$ cat config.mk
export PLATFORM = asap7
export DESIGN_NAME = controller_port_poller
export DESIGN_NICKNAME = d
export VERILOG_FILES = /design/src/rtl/controller_port_poller.sv
export SDC_FILE = /design/constraint.sdc
export NUM_CORES = 1
export LEC_CHECK = 0
export ABC_AREA = 0
export BUFFER_PORTS_ARGS = -buffer_cell BUFx4_ASAP7_75t_R
export CORE_ASPECT_RATIO = 1.75
export CORE_MARGIN = 1
export CORE_UTILIZATION = 46
export CORNER = TC
export CTS_BUF_LIST = BUFx8_ASAP7_75t_R
export DETAILED_ROUTE_END_ITERATION = 12
export HOLD_SLACK_MARGIN = 5.0
export PLACE_DENSITY_LB_ADDON = 0.15
export SYNTH_ARGS = -nofsm -noshare
export SYNTH_HDL_FRONTEND = slang
export SYNTH_SLANG_ARGS = --single-unit
$ cat constraint.sdc
# times in ps, capacitances in fF
create_clock -name i_clk -period 311 [get_ports i_clk]
set_clock_uncertainty 15 [all_clocks]
set_input_delay 62.2 -clock i_clk [delete_from_list [all_inputs] [get_ports i_clk]]
set_output_delay 62.2 -clock i_clk [all_outputs]
set_load 10 [all_outputs]
$ cat src/rtl/controller_port_poller.sv
// Polls NUM_PORTS serial NES-style pads on a fixed latch/clock schedule and
// emulates the CPU-visible strobe/read shift registers on the latest complete snapshot.
module controller_port_poller #(
    parameter int NUM_PORTS   = 2,
    parameter int BITS        = 8,
    parameter int CLK_DIV     = 30,
    parameter int POLL_PERIOD = 1000,
    parameter int AUTO_POLL   = 1
) (
    input  logic                      i_clk,
    input  logic                      i_reset_n,
    input  logic                      i_clk_en,
    input  logic                      i_strobe,
    input  logic [NUM_PORTS-1:0]      i_read,
    output logic [NUM_PORTS-1:0]      o_data,
    input  logic                      i_poll_req,
    output logic                      o_controller_latch,
    output logic                      o_controller_clk,
    input  logic [NUM_PORTS-1:0]      i_controller,
    output logic [NUM_PORTS*BITS-1:0] o_buttons,
    output logic                      o_snapshot_valid,
    output logic                      o_busy
);

    localparam int MAX_A = (CLK_DIV > POLL_PERIOD) ? CLK_DIV : POLL_PERIOD;
    localparam int MAX_V = (MAX_A > BITS) ? MAX_A : BITS;
    localparam int CW    = $clog2(MAX_V + 1);

    localparam logic [CW-1:0] DIV_LAST  = CW'(CLK_DIV - 1);
    localparam logic [CW-1:0] BIT_LAST  = CW'(BITS - 1);
    localparam logic [CW-1:0] WAIT_LAST = CW'(POLL_PERIOD);

    typedef enum logic [2:0] {
        IDLE, LATCH, SAMPLE, CLK_LOW, CLK_HIGH, DONE, WAIT
    } state_t;

    state_t          state;
    logic [CW-1:0]   cnt;
    logic [CW-1:0]   bit_idx;
    logic [BITS-1:0] shreg  [NUM_PORTS];
    logic [BITS-1:0] cpu_sr [NUM_PORTS];
    logic            strobe_q;

    // Read-shift of the CPU register: empty positions fill with 1 like the real pad.
    function automatic logic [BITS-1:0] shift_in_one(input logic [BITS-1:0] v);
        logic [BITS-1:0] r;
        r           = v >> 1;
        r[BITS-1]   = 1'b1;
        return r;
    endfunction

    assign o_busy = (state != IDLE) && (state != WAIT);

    always_ff @(posedge i_clk) begin
        if (!i_reset_n) begin
            state              <= IDLE;
            cnt                <= '0;
            bit_idx            <= '0;
            o_controller_latch <= 1'b0;
            o_controller_clk   <= 1'b1;
            o_buttons          <= '0;
            o_snapshot_valid   <= 1'b0;
        end else begin
            o_snapshot_valid <= 1'b0;
            case (state)
                IDLE: begin
                    if (AUTO_POLL != 0 || i_poll_req) begin
                        state              <= LATCH;
                        o_controller_latch <= 1'b1;
                        cnt                <= '0;
                    end
                end
                LATCH: begin
                    if (cnt == DIV_LAST) begin
                        state              <= SAMPLE;
                        o_controller_latch <= 1'b0;
                        cnt                <= '0;
                        bit_idx            <= '0;
                    end else begin
                        cnt <= cnt + 1'b1;
                    end
                end
                SAMPLE: begin
                    if (bit_idx == BIT_LAST) begin
                        state <= DONE;
                    end else begin
                        state            <= CLK_LOW;
                        o_controller_clk <= 1'b0;
                        cnt              <= '0;
                    end
                end
                CLK_LOW: begin
                    if (cnt == DIV_LAST) begin
                        state            <= CLK_HIGH;
                        o_controller_clk <= 1'b1;
                        cnt              <= '0;
                    end else begin
                        cnt <= cnt + 1'b1;
                    end
                end
                CLK_HIGH: begin
                    if (cnt == DIV_LAST) begin
                        state   <= SAMPLE;
                        bit_idx <= bit_idx + 1'b1;
                        cnt     <= '0;
                    end else begin
                        cnt <= cnt + 1'b1;
                    end
                end
                DONE: begin
                    for (int p = 0; p < NUM_PORTS; p++)
                        o_buttons[p*BITS +: BITS] <= shreg[p];
                    o_snapshot_valid <= 1'b1;
                    state            <= WAIT;
                    cnt              <= '0;
                end
                WAIT: begin
                    if (i_poll_req) begin
                        state              <= LATCH;
                        o_controller_latch <= 1'b1;
                        cnt                <= '0;
                    end else if (cnt == WAIT_LAST) begin
                        state <= IDLE;
                    end else begin
                        cnt <= cnt + 1'b1;
                    end
                end
                default: state <= IDLE;
            endcase
        end
    end

    // Snapshot capture is pure data; a reset just leaves a stale partial word behind.
    always_ff @(posedge i_clk) begin
        if (state == SAMPLE) begin
            for (int p = 0; p < NUM_PORTS; p++)
                for (int b = 0; b < BITS; b++)
                    if (bit_idx == CW'(b))
                        shreg[p][b] <= ~i_controller[p];
        end
    end

    always_ff @(posedge i_clk) begin
        if (!i_reset_n) begin
            strobe_q <= 1'b0;
            o_data   <= '0;
            for (int p = 0; p < NUM_PORTS; p++)
                cpu_sr[p] <= '0;
        end else if (i_clk_en) begin
            strobe_q <= i_strobe;
            for (int p = 0; p < NUM_PORTS; p++) begin
                // Strobe high or its falling edge reloads; the load beats any read shift.
                if (i_strobe || strobe_q)
                    cpu_sr[p] <= o_buttons[p*BITS +: BITS];
                else if (i_read[p])
                    cpu_sr[p] <= shift_in_one(cpu_sr[p]);
                if (i_read[p])
                    o_data[p] <= (strobe_q && !i_strobe) ? o_buttons[p*BITS] : cpu_sr[p][0];
            end
        end
    end

endmodule
# == Yosys cells after proc, flatten, opt, wreduce, memory -nomap -nowiden ==
# Memories as Yosys holds them, arrays and structs flattened. A register that Yosys moved wholly into a read port is not among the register bits.
# Cells that the tools add are included.
# word_totals
regBits,29
latchBits,0
ramBits,32
romBits,0
input_bits,9
out_inout_bits,22
elab_cells,132
mem_count,2
# classes
addsub,2
n_mul,0
div,0
magnitude_cmp,0
eq_ne,24
shift,0
muxes,66
bitwise_logic,6
reduce_logical,23
# memory_table
name,depth,width,read_ports,rd_ports_with_merged_regs,write_ports,line,rtl
cpu_sr,2,8,2,0,2,41,logic [BITS-1:0] cpu_sr [NUM_PORTS];
shreg,2,8,2,2,2,40,logic [BITS-1:0] shreg [NUM_PORTS];
# op_table
operator,count
two-way mux 10 bit,6
two-way mux 1 bit,46
"equality test 10 x 3 -> 1 bit, second input constant",4
one-hot mux 10 bit (4 select lines),1
two-way mux 8 bit,4
"adder 10 x 1 -> 10 bit, second input constant",2
"equality test 10 x 2 -> 1 bit, second input constant",2
one-hot mux 10 bit (2 select lines),1
one-hot mux 3 bit (6 select lines),1
two-way mux 3 bit,5
AND reduction 3 bit,5
"equality test 10 x 1 -> 1 bit, second input constant",1
"equality test 10 bit, second input constant",1
"equality test 10 x 5 -> 1 bit, second input constant",1
logical NOT 10 bit,1
"inequality test 2 bit, second input constant",5
"equality test 3 bit, second input constant",3
"inequality test 3 bit, second input constant",3
"equality test 3 x 2 -> 1 bit, second input constant",2
nonzero test 3 bit,2
OR 1 bit,4
AND reduction 2 bit,2
nonzero test 2 bit,2
nonzero test 4 bit,1
other kinds (11),16

# == Depth between registers and ports, before layout ==
# Gate-level depths: netlist (run 1).
# logic_depth
depth_word,7
mapped_depth,8
depth_no_buf,6

# == Worst setup path before layout (run 1) ==
# No wires, ideal clock.
# synth_path
path_kind,register to register
from,reg cnt[8]
to,reg bit_idx[9]
setup_ps,16.0
arrival_ps,305.3
t_required_ps,280.0
slack_ps,-25.3
path_stages_with_launch,7
path_buffers,0
period_less_slack_ps,336.3
path_cell_list,DFFHQNx1 -> NAND2x1 -> OR5x1 -> OR5x2 -> OR5x1 -> XOR2x2 -> AND2x4
# synth_via
elab_chain_len,3
word_cells_on_any_way,4
classes_between,3 x eq/ne; 1 x reduce/logical
# synth_lines
item,line,rtl
from (decl),38,logic [CW-1:0] cnt;
from (signal assigned),80,cnt <= cnt + 1'b1;
from (signal assigned),98,cnt <= cnt + 1'b1;
from (signal assigned),107,cnt <= cnt + 1'b1;
equality test 10 x 5 -> 1 bit (*),"74, 102",
inequality test 2 bit (no source line),n/a,
AND reduction 3 bit (no source line) (*),n/a,
to (signal assigned),104,bit_idx <= bit_idx + 1'b1;
to (decl),39,logic [CW-1:0] bit_idx;
# Every way passes the cells marked *; elsewhere a longest branch is shown, timed or not.
# A chain may end at the register's enable or synchronous reset.

# == Worst setup path in the final report (run 1) ==
# layout_path
from,reg cnt[1]
to,reg bit_idx[9]
# The elaborated chain is that of the path after synthesis.

==> results of run 1 <==
-- flip-flops by register name, indices dropped and copies added (netlist names) --
name and flops:
o_data 2, shreg 16, bit_idx 10, strobe_q 1, o_buttons 16, cnt 10
o_controller_clk 1, cpu_sr 16, o_controller_latch 1, state 3, o_snapshot_valid 1
-- what timing repair did --
item / 4_1_cts / 5_1_grt
resized for setup: 0 / 2
setup buffers: 2 / 3
gates cloned: 2 / 0
hold endpoints to repair: 0 / 0
hold buffers: 0 / 0
endpoints found under the setup margin: 14 / 16
pin swaps: 5 / 10
-- metal layers --
metal,GRT usage [%],up-vias,wire length [um]
M7,0,-,0
M6,0,0,0
M5,3.591,0,49
M4,2.285,39,61
M3,17.96,163,583
M2,14.72,2073,343
M1,-,1592,-
-- worst max-delay path, stage by stage, from the launching register on --
cell and delay, ps:
DFFHQNx1 59, INVx2 13, OR5x1 58, OR5x2 56, OR5x1 49, XOR2x2 38
AND2x4 18
-- metrics by stage --
stage / setup slack, ps / util, % / area, sq um / hold slack, ps
floorplan: -25.32 / - / 53.87 / 39.24
global placement: -18.15 / 53.81 / 61.60 / 41.74
detailed placement: -19.27 / 53.81 / 61.60 / 42.18
CTS: -10.36 / 56.00 / 64.11 / 9.790
global route: -14.19 / 56.29 / 64.44 / 8.413
finish: -6.362 / 56.29 / 64.44 / 10.84
-- final timing paths --
check | start | slack, ps | endpoint
min | i_controller[1] | 11 | shreg[1][7]$_DFFE_PP_
max reg2reg | cnt[1]$_SDFFE_PN0P_ | -6 | bit_idx[9]$_SDFFE_PN0P_
max | cnt[1]$_SDFFE_PN0P_ | -6 | bit_idx[9]$_SDFFE_PN0P_
min reg2reg | bit_idx[8]$_SDFFE_PN0P_ | 43 | bit_idx[8]$_SDFFE_PN0P_
-- cell usage after synthesis --
| master | count | area [sq um] |
|---|---|---|
| AO22x2 | 6 | 0.8748 |
| BUFx2 | 14 | 1.021 |
| AO21x1 | 9 | 0.7873 |
| OR5x1 | 5 | 0.5832 |
| BUFx3 | 4 | 0.3499 |
| AO32x1 | 4 | 0.4666 |
| AND4x2 | 1 | 0.1166 |
| OR3x1 | 20 | 1.750 |
| NAND2x1 | 46 | 4.024 |
| AO221x1 | 16 | 2.333 |
| OAI22x1 | 3 | 0.4374 |
| NOR2x1 | 15 | 1.312 |
| AND3x2 | 1 | 0.1021 |
| AND4x1 | 5 | 0.5103 |
| OA211x2 | 21 | 2.449 |
| OAI21x1 | 5 | 0.5832 |
| AND2x2 | 11 | 0.9623 |
| INVx1 | 60 | 2.624 |
| OR5x2 | 1 | 0.1312 |
| AND3x1 | 21 | 1.837 |
| AOI21x1 | 7 | 0.8165 |
| OR2x2 | 11 | 0.9623 |
| AO22x1 | 9 | 1.181 |
| AND5x1 | 4 | 0.4666 |
| OR2x4 | 1 | 0.1166 |
| XOR2x1 | 1 | 0.1750 |
| INVx2 | 1 | 0.05832 |
| OA21x2 | 23 | 2.347 |
| XOR2x2 | 2 | 0.3208 |
| NAND3x1 | 1 | 0.1604 |
| NOR3x1 | 1 | 0.1604 |
| AND2x4 | 2 | 0.2916 |
| BUFx6f | 2 | 0.2916 |
| DFFHQNx1 | 77 | 22.45 |
| OR4x1 | 8 | 0.8165 |
-- kinds of logic after synthesis --
family                 Yosys count  share of synthesized area (%)
AO/OA/AOI/OAI                  103                          22.79
AND/OR/NAND/NOR                154                          26.55
flip-flops                      77                          41.68
buffers and inverters           81                          8.065
XOR/XNOR                         3                         0.9202
-- power by group --
| group | switching [mW] | internal [mW] | leakage (nW) | total, mW |
|---|---|---|---|---|
| registers | 0.0148 | 0.344 | 16.9 | 0.359 |
| logic | 0.177 | 0.131 | 44.5 | 0.308 |
| clock network | 0.104 | 0.114 | 2.72 | 0.219 |
-- layout make-up --
type | instances | area, sq um
sequential | 77 | 22.45
clock inverter | 6 | 0.3645
fill | 615 | 50.04
multi-input combinational | 262 | 27.37
clock buffer | 10 | 1.750
inverter | 61 | 2.683
timing repair buffer | 72 | 6.794
tap | 104 | 3.033
==> flow_metrics.tcl, run 1 <==
set metrics [dict create \
    ant_nets 0 \
    critPathKind "reg2reg" \
    path_clk_slew_ps 17 \
    drtIter0Drc 96 \
    hpwl_um 775.5 \
    antenna_cells 0 \
    num_vias 3867 \
    fmaxAchievable_mhz 3151 \
    synth_cells 418 \
    die_x_um 10.18 \
    grt_pass1_vias 3677 \
    rsz0062_at_grt "true" \
    drc 0 \
    cts_root_buf "BUFx8" \
    gp_congestion 0.5322 \
    grt_max_degree 34 \
    ys_seq_area_share_pct 41.68 \
    hold_viol_final 0 \
    die-height_um 16.32 \
    mostFrequentLayoutCell "DFFHQNx1" \
    cts-buffers-inserted 9 \
    ys_types 35 \
    design.die.area_sq_um 166.1 \
    grt_pass1_wl_um 1666 \
    tightest_slew_ps 69.33 \
    syn-cell-area_sq_um 53.87 \
    hold_class "in2reg" \
    portBuffers 30 \
    startpoint_type "register" \
    ir_drop_mv 3.282 \
    final_cells 592 \
    htree_levels 3 \
    p_total_mw 0.8862 \
    fin_crit_sh_pct 102.0 \
    cts_buffer_depth 2 \
    violations "setup timing" \
    syn_nets 427 \
    setup_violations 3 \
    reg2regPathDepth 6 \
    critPathCaptureType "register" \
    clkSinkCount 77 \
    holdPathStages 2 \
    yosys_warnings 1 \
    placementRows 52 \
    routed_via_density 6.532 \
    wl_per_cell_um 1.753 \
    dpl.cell_count 569 \
    final_cell_mix "DFFHQNx1, INVx1, NAND2x1" \
    routed_wl_um 1038 \
    slew_violations 0 \
    grt.total_usage_pct 7.993 \
    leakagePower_nw 64.10 \
    initial_core_util_pct 47.06 \
    cts_tree "done" \
    slew_headroom_pct 78.33 \
    layout.nets 492 \
    synth.avg_cell_area_sq_um 0.1289 \
    synth-seq-cells 77 \
    powerDensity_nw_per_um2 13750 \
    status "finished, violations left" \
    layout-drive-gt1-share_pct 34.84 \
    tns_ps -13.54 \
    ios 31 \
    cp_max_fo 4 \
    insertion_delay_ps 54 \
    overflow 0 \
    setup_ws_ps -6.362 \
    cap_violations 0 \
    syn_to_final_growth_pct 19.62 \
    period_needed_ps 317.4 \
    core_area_sq_um 114.5 \
    cp.arrival_ps 344 \
    drt_pass1_iterations 4 \
    required_ps 338 \
]
Power figures use the tool's default switching activity.
==> run 2, diff against run 1 <==
clock period = 380 ps   (was 311 ps; I/O delays follow)
==> run 2 against run 1 <==
Against the previous run: the run now ends clean; highest routed layer unchanged; largest cell class unchanged; count of clock-buffer cells in the layout is the same; routed wire length is 4.6% lower; via count down 4.8%; design area fell by 4.7%.
==> flow_metrics.tcl, run 2 (same netlist as run 1, synthesis figures left out) <==
set metrics [dict create \
    status "complete, no violations" \
    period_needed_ps 354.4 \
    grt_pass1_wl_um 1594 \
    slew_headroom_pct 74.44 \
    leakagePower_nw 57.98 \
    cts_tree "done" \
    grt_max_degree 30 \
    antenna_cells 0 \
    fin_crit_sh_pct 93.26 \
    routed_wl_um 990 \
    tightest_slew_ps 81.80 \
    hold_class "in2reg" \
    crit_path_max_incr_delay_ps 69 \
    core_area_sq_um 114.5 \
    wl_per_cell_um 1.774 \
    path_clk_slew_ps 17 \
    critPathKind "reg2reg" \
    routed_via_density 6.597 \
    cts_root_buf "BUFx8" \
    grt.total_usage_pct 7.585 \
    crit_family "simple AND/OR/NAND/NOR gates" \
    ir_drop_mv 2.661 \
    path_buf_inv 1 \
    cp.arrival_ps 382 \
    cts_buffer_depth 2 \
    final_cell_mix "DFFHQNx1, INVx1, NAND2x1" \
    die-height_um 16.32 \
    gp_congestion 0.5420 \
    initial_core_util_pct 47.06 \
    ctsResizeCount 0 \
    placementRows 52 \
    tns_ps 0 \
    hold_viol_final 0 \
    slowest_stage "OR5x2" \
    drc 0 \
    cp_max_fo 6 \
    num_vias 3681 \
    ios 31 \
    die_x_um 10.18 \
    crit_chain "INVx1, OR4x1, OR5x2, OR5x1, XOR2x2, AND2x4" \
    critPathCaptureType "register" \
    hpwl_um 749.3 \
    insertion_delay_ps 54 \
    htree_levels 3 \
    grt_pass1_vias 3525 \
    postLayoutCoreUtil_pct 53.67 \
    slew_violations 0 \
    rsz0062_at_grt "false" \
    cts_hold_buf 0 \
    ant_nets 0 \
    drt_pass1_iterations 4 \
    layout-drive-gt1-share_pct 30.18 \
    portBuffers 30 \
    cap_violations 0 \
    drtIter0Drc 138 \
    mostFrequentLayoutCell "DFFHQNx1" \
    layout.nets 458 \
    clkSinkCount 77 \
    powerDensity_nw_per_um2 11620 \
    cts-buffers-inserted 9 \
    cts_setup_buffers 0 \
    setup_violations 0 \
    startpoint_type "register" \
    reg_top3 "cpu_sr: 16 flops, o_buttons: 16 flops, shreg: 16 flops" \
    fmaxAchievable_mhz 2822 \
    required_ps 407 \
    design.die.area_sq_um 166.1 \
    syn_to_final_growth_pct 14.05 \
    final.fill_count 614 \
    overflow 0 \
]
run 2: final timing paths:
| kind | startpoint | endpoint | slack [ps] | depth (start not counted) |
|---|---|---|---|---|
| setup / recovery | cnt[6]$_SDFFE_PN0P_ | bit_idx[9]$_SDFFE_PN0P_ | 26 | 6 |
| setup reg to reg | cnt[6]$_SDFFE_PN0P_ | bit_idx[9]$_SDFFE_PN0P_ | 26 | 6 |
| hold reg to reg | bit_idx[8]$_SDFFE_PN0P_ | bit_idx[8]$_SDFFE_PN0P_ | 42 | 1 |
| hold / removal | i_controller[1] | shreg[1][7]$_DFFE_PP_ | 23 | 2 |
run 2: final cells by class:
type	count	area (sq um)	share of cell area [%]
clock buffer	10	1.750	2.848
clock inverter	6	0.4520	0.7356
inverter	61	2.683	4.366
multi-input combinational	260	27.08	44.07
sequential	77	22.45	36.54
tap	104	3.033	4.936
timing repair buffer	40	3.995	6.502
run 2: power by group:
group	switching (mW)	internal [mW]	leakage (nW)
sequential	0.0117	0.282	16.9
combinational	0.141	0.0929	38.2
clock	0.0910	0.0953	2.87
total	0.244	0.470	58.0
run 2: layer usage:
layer | wire (um) | part of all wire (%) | track usage (%) | up-vias
M1 | - | - | - | 1520
M7 | 0 | 0 | 0 | -
M2 | 336 | 34 | 13.97 | 1973
M6 | 0 | 0 | 0 | 0
M5 | 29 | 2.9 | 2.618 | 0
M3 | 573 | 58 | 17.81 | 157
M4 | 52 | 5.3 | 1.908 | 31
run 2: through the flow:
step / total power, mW / setup WS (ps) / hold slack, ps / cells / instance area, sq um
detailed placement: 0.5358 / 27.41 / 41.82 / 542 / 59.24
floorplan: 0.4998 / 43.68 / 39.24 / 418 / 53.87
global placement: 0.5348 / 30.20 / 41.48 / 542 / 59.24
global route: 0.7329 / 18.31 / 21.69 / 558 / 61.44
CTS: 0.7169 / 26.99 / 22.60 / 558 / 61.44
finish: 0.7139 / 25.63 / 23.27 / 558 / 61.44
==> run 3, diff against run 2 <==
CORE_UTILIZATION = 25   (was 46)
SLEW_MARGIN = 10   (was not set)
==> run 3 against run 2 <==
Against the previous run: die area rose by 69%; global-route usage fell by 2.4 points; non-clock buffer count unchanged; cell count up 6.8%; register-to-register slack gained 12 ps; first-iteration DRC count is 57% lower; count of clock-buffer cells in the layout fell by 1; core utilization fell by 24 points; clock power shrank 2%; critical endpoint unchanged.
==> flow_metrics.tcl, run 3 (same netlist as run 1, synthesis figures left out) <==
set metrics [dict create \
    slew_headroom_pct 69.81 \
    grt_pass1_wl_um 1790 \
    powerDensity_nw_per_um2 11360 \
    tns_ps 0 \
    cp_max_fo 6 \
    fin_crit_sh_pct 90.04 \
    reg2reg_from "cnt[1]$_SDFFE_PN0P_" \
    critPathCaptureType "register" \
    cts_hold_buf 0 \
    status "complete, no violations" \
    startpoint_type "register" \
    layout-drive-gt1-share_pct 29.74 \
    cap_violations 0 \
    leakagePower_nw 57.67 \
    required_ps 409 \
    cp-startpoint "cnt[1]$_SDFFE_PN0P_" \
    grt.total_usage_pct 5.150 \
    cts-buffers-inserted 9 \
    drtIter0Drc 60 \
    layout.nets 458 \
    num_vias 3675 \
    dpl_cell_area_sq_um 60.29 \
    ios 31 \
    initial_core_util_pct 25.39 \
    cp.arrival_ps 371 \
    final_area_sq_um 62.39 \
    rsz0062_at_grt "false" \
    mostFrequentLayoutCell "DFFHQNx1" \
    hpwl_um 863.9 \
    reg2regPathDepth 6 \
    reg2reg_to "bit_idx[9]$_SDFFE_PN0P_" \
    r2r_setup_slack_ps 38 \
    die-height_um 21.42 \
    tightest_slew_ps 96.61 \
    grt_pass1_vias 3492 \
    cts_root_buf "BUFx8" \
    period_needed_ps 342.1 \
    hold_class "in2reg" \
    slew_violations 0 \
    overflow 0 \
    final_cell_mix "DFFHQNx1, INVx1, NAND2x1" \
    hold_end "shreg[1][7]$_DFFE_PP_" \
    reg_top3 "cpu_sr: 16 flops, o_buttons: 16 flops, shreg: 16 flops" \
    routed_via_density 6.166 \
    worstHoldStart "i_controller[1]" \
    htree_levels 3 \
    placementRows 71 \
    holdPathStages 2 \
    grt_max_degree 34 \
    cts_tree "done" \
    gp_congestion 0.5091 \
    cts_buffer_depth 2 \
    insertion_delay_ps 56 \
    ctsResizeCount 0 \
    portBuffers 30 \
    critPathKind "reg2reg" \
    design.die.area_sq_um 280.5 \
    routed_wl_um 1146 \
    ant_nets 0 \
    core_area_sq_um 212.2 \
    drc 0 \
    antenna_cells 0 \
    syn_to_final_growth_pct 15.81 \
    fmaxAchievable_mhz 2923 \
    setup_violations 0 \
    clkSinkCount 77 \
    hold_slack_ps 22.02 \
    ir_drop_mv 3.613 \
    die_x_um 13.10 \
    wl_per_cell_um 1.923 \
    path_clk_slew_ps 18 \
    cts_setup_buffers 0 \
    drt_pass1_iterations 4 \
    hold_viol_final 0 \
]
==> run 3: changes by cell type in the layout (fill, tap and decap cells not counted), sizes merged <==
cell	delta
INV	+1
BUF	-1
==> run 3: worst max path at each step <==
stage	to	slack, ps	cells past startpoint
CTS	bit_idx[9]$_SDFFE_PN0P_	39	6
finish	bit_idx[9]$_SDFFE_PN0P_	38	6
floorplan	bit_idx[9]$_SDFFE_PN0P_	44	6
global route	bit_idx[9]$_SDFFE_PN0P_	31	6
global placement	bit_idx[9]$_SDFFE_PN0P_	40	6
detailed placement	bit_idx[9]$_SDFFE_PN0P_	38	6
==> run 3: metrics by stage <==
step / setup WS [ps] / util [%] / std cells / power (mW)
floorplan: 43.68 / - / 418 / 0.4998
global placement: 40.34 / 28.41 / 580 / 0.5359
detailed placement: 37.92 / 28.41 / 580 / 0.5369
CTS: 38.51 / 29.40 / 596 / 0.7151
global route: 31.28 / 29.40 / 596 / 0.7313
finish: 37.86 / 29.40 / 596 / 0.7085
==> run 3: power breakdown <==
part / internal (mW) / total, mW / switching [mW]
combinational: 0.0906 / 0.231 / 0.140
sequential: 0.281 / 0.296 / 0.0143
clock: 0.0880 / 0.182 / 0.0940
==> run 3: final cells by class <==
type                    count  area, sq um
fillers                   990        149.8
multi-input cells         260        27.08
flip-flops and latches     77        22.45
well taps                 142        4.141
repair buffers             40        3.937
inverters                  61        2.683
clock buffers               9        1.575
clock inverters             7       0.5249
==> run 3: routing by layer <==
metal / part of all wire [%] / global-route usage (%) / vias up / wire length (um)
M4: 3.7 / 1.249 / 25 / 42
M5: 2.3 / 1.858 / 0 / 26
M3: 55 / 11.57 / 111 / 633
M7: 0 / 0 / - / 0
M2: 39 / 10.07 / 2019 / 443
M6: 0 / 0 / 0 / 0
M1: - / - / 1520 / -
==> run 3: worst max-delay path: stages (launching register included) <==
cell      delay, ps
DFFHQNx1         70
INVx2            16
OR5x1            58
OR5x2            59
OR5x1            57
XOR2x2           39
AND2x4           18
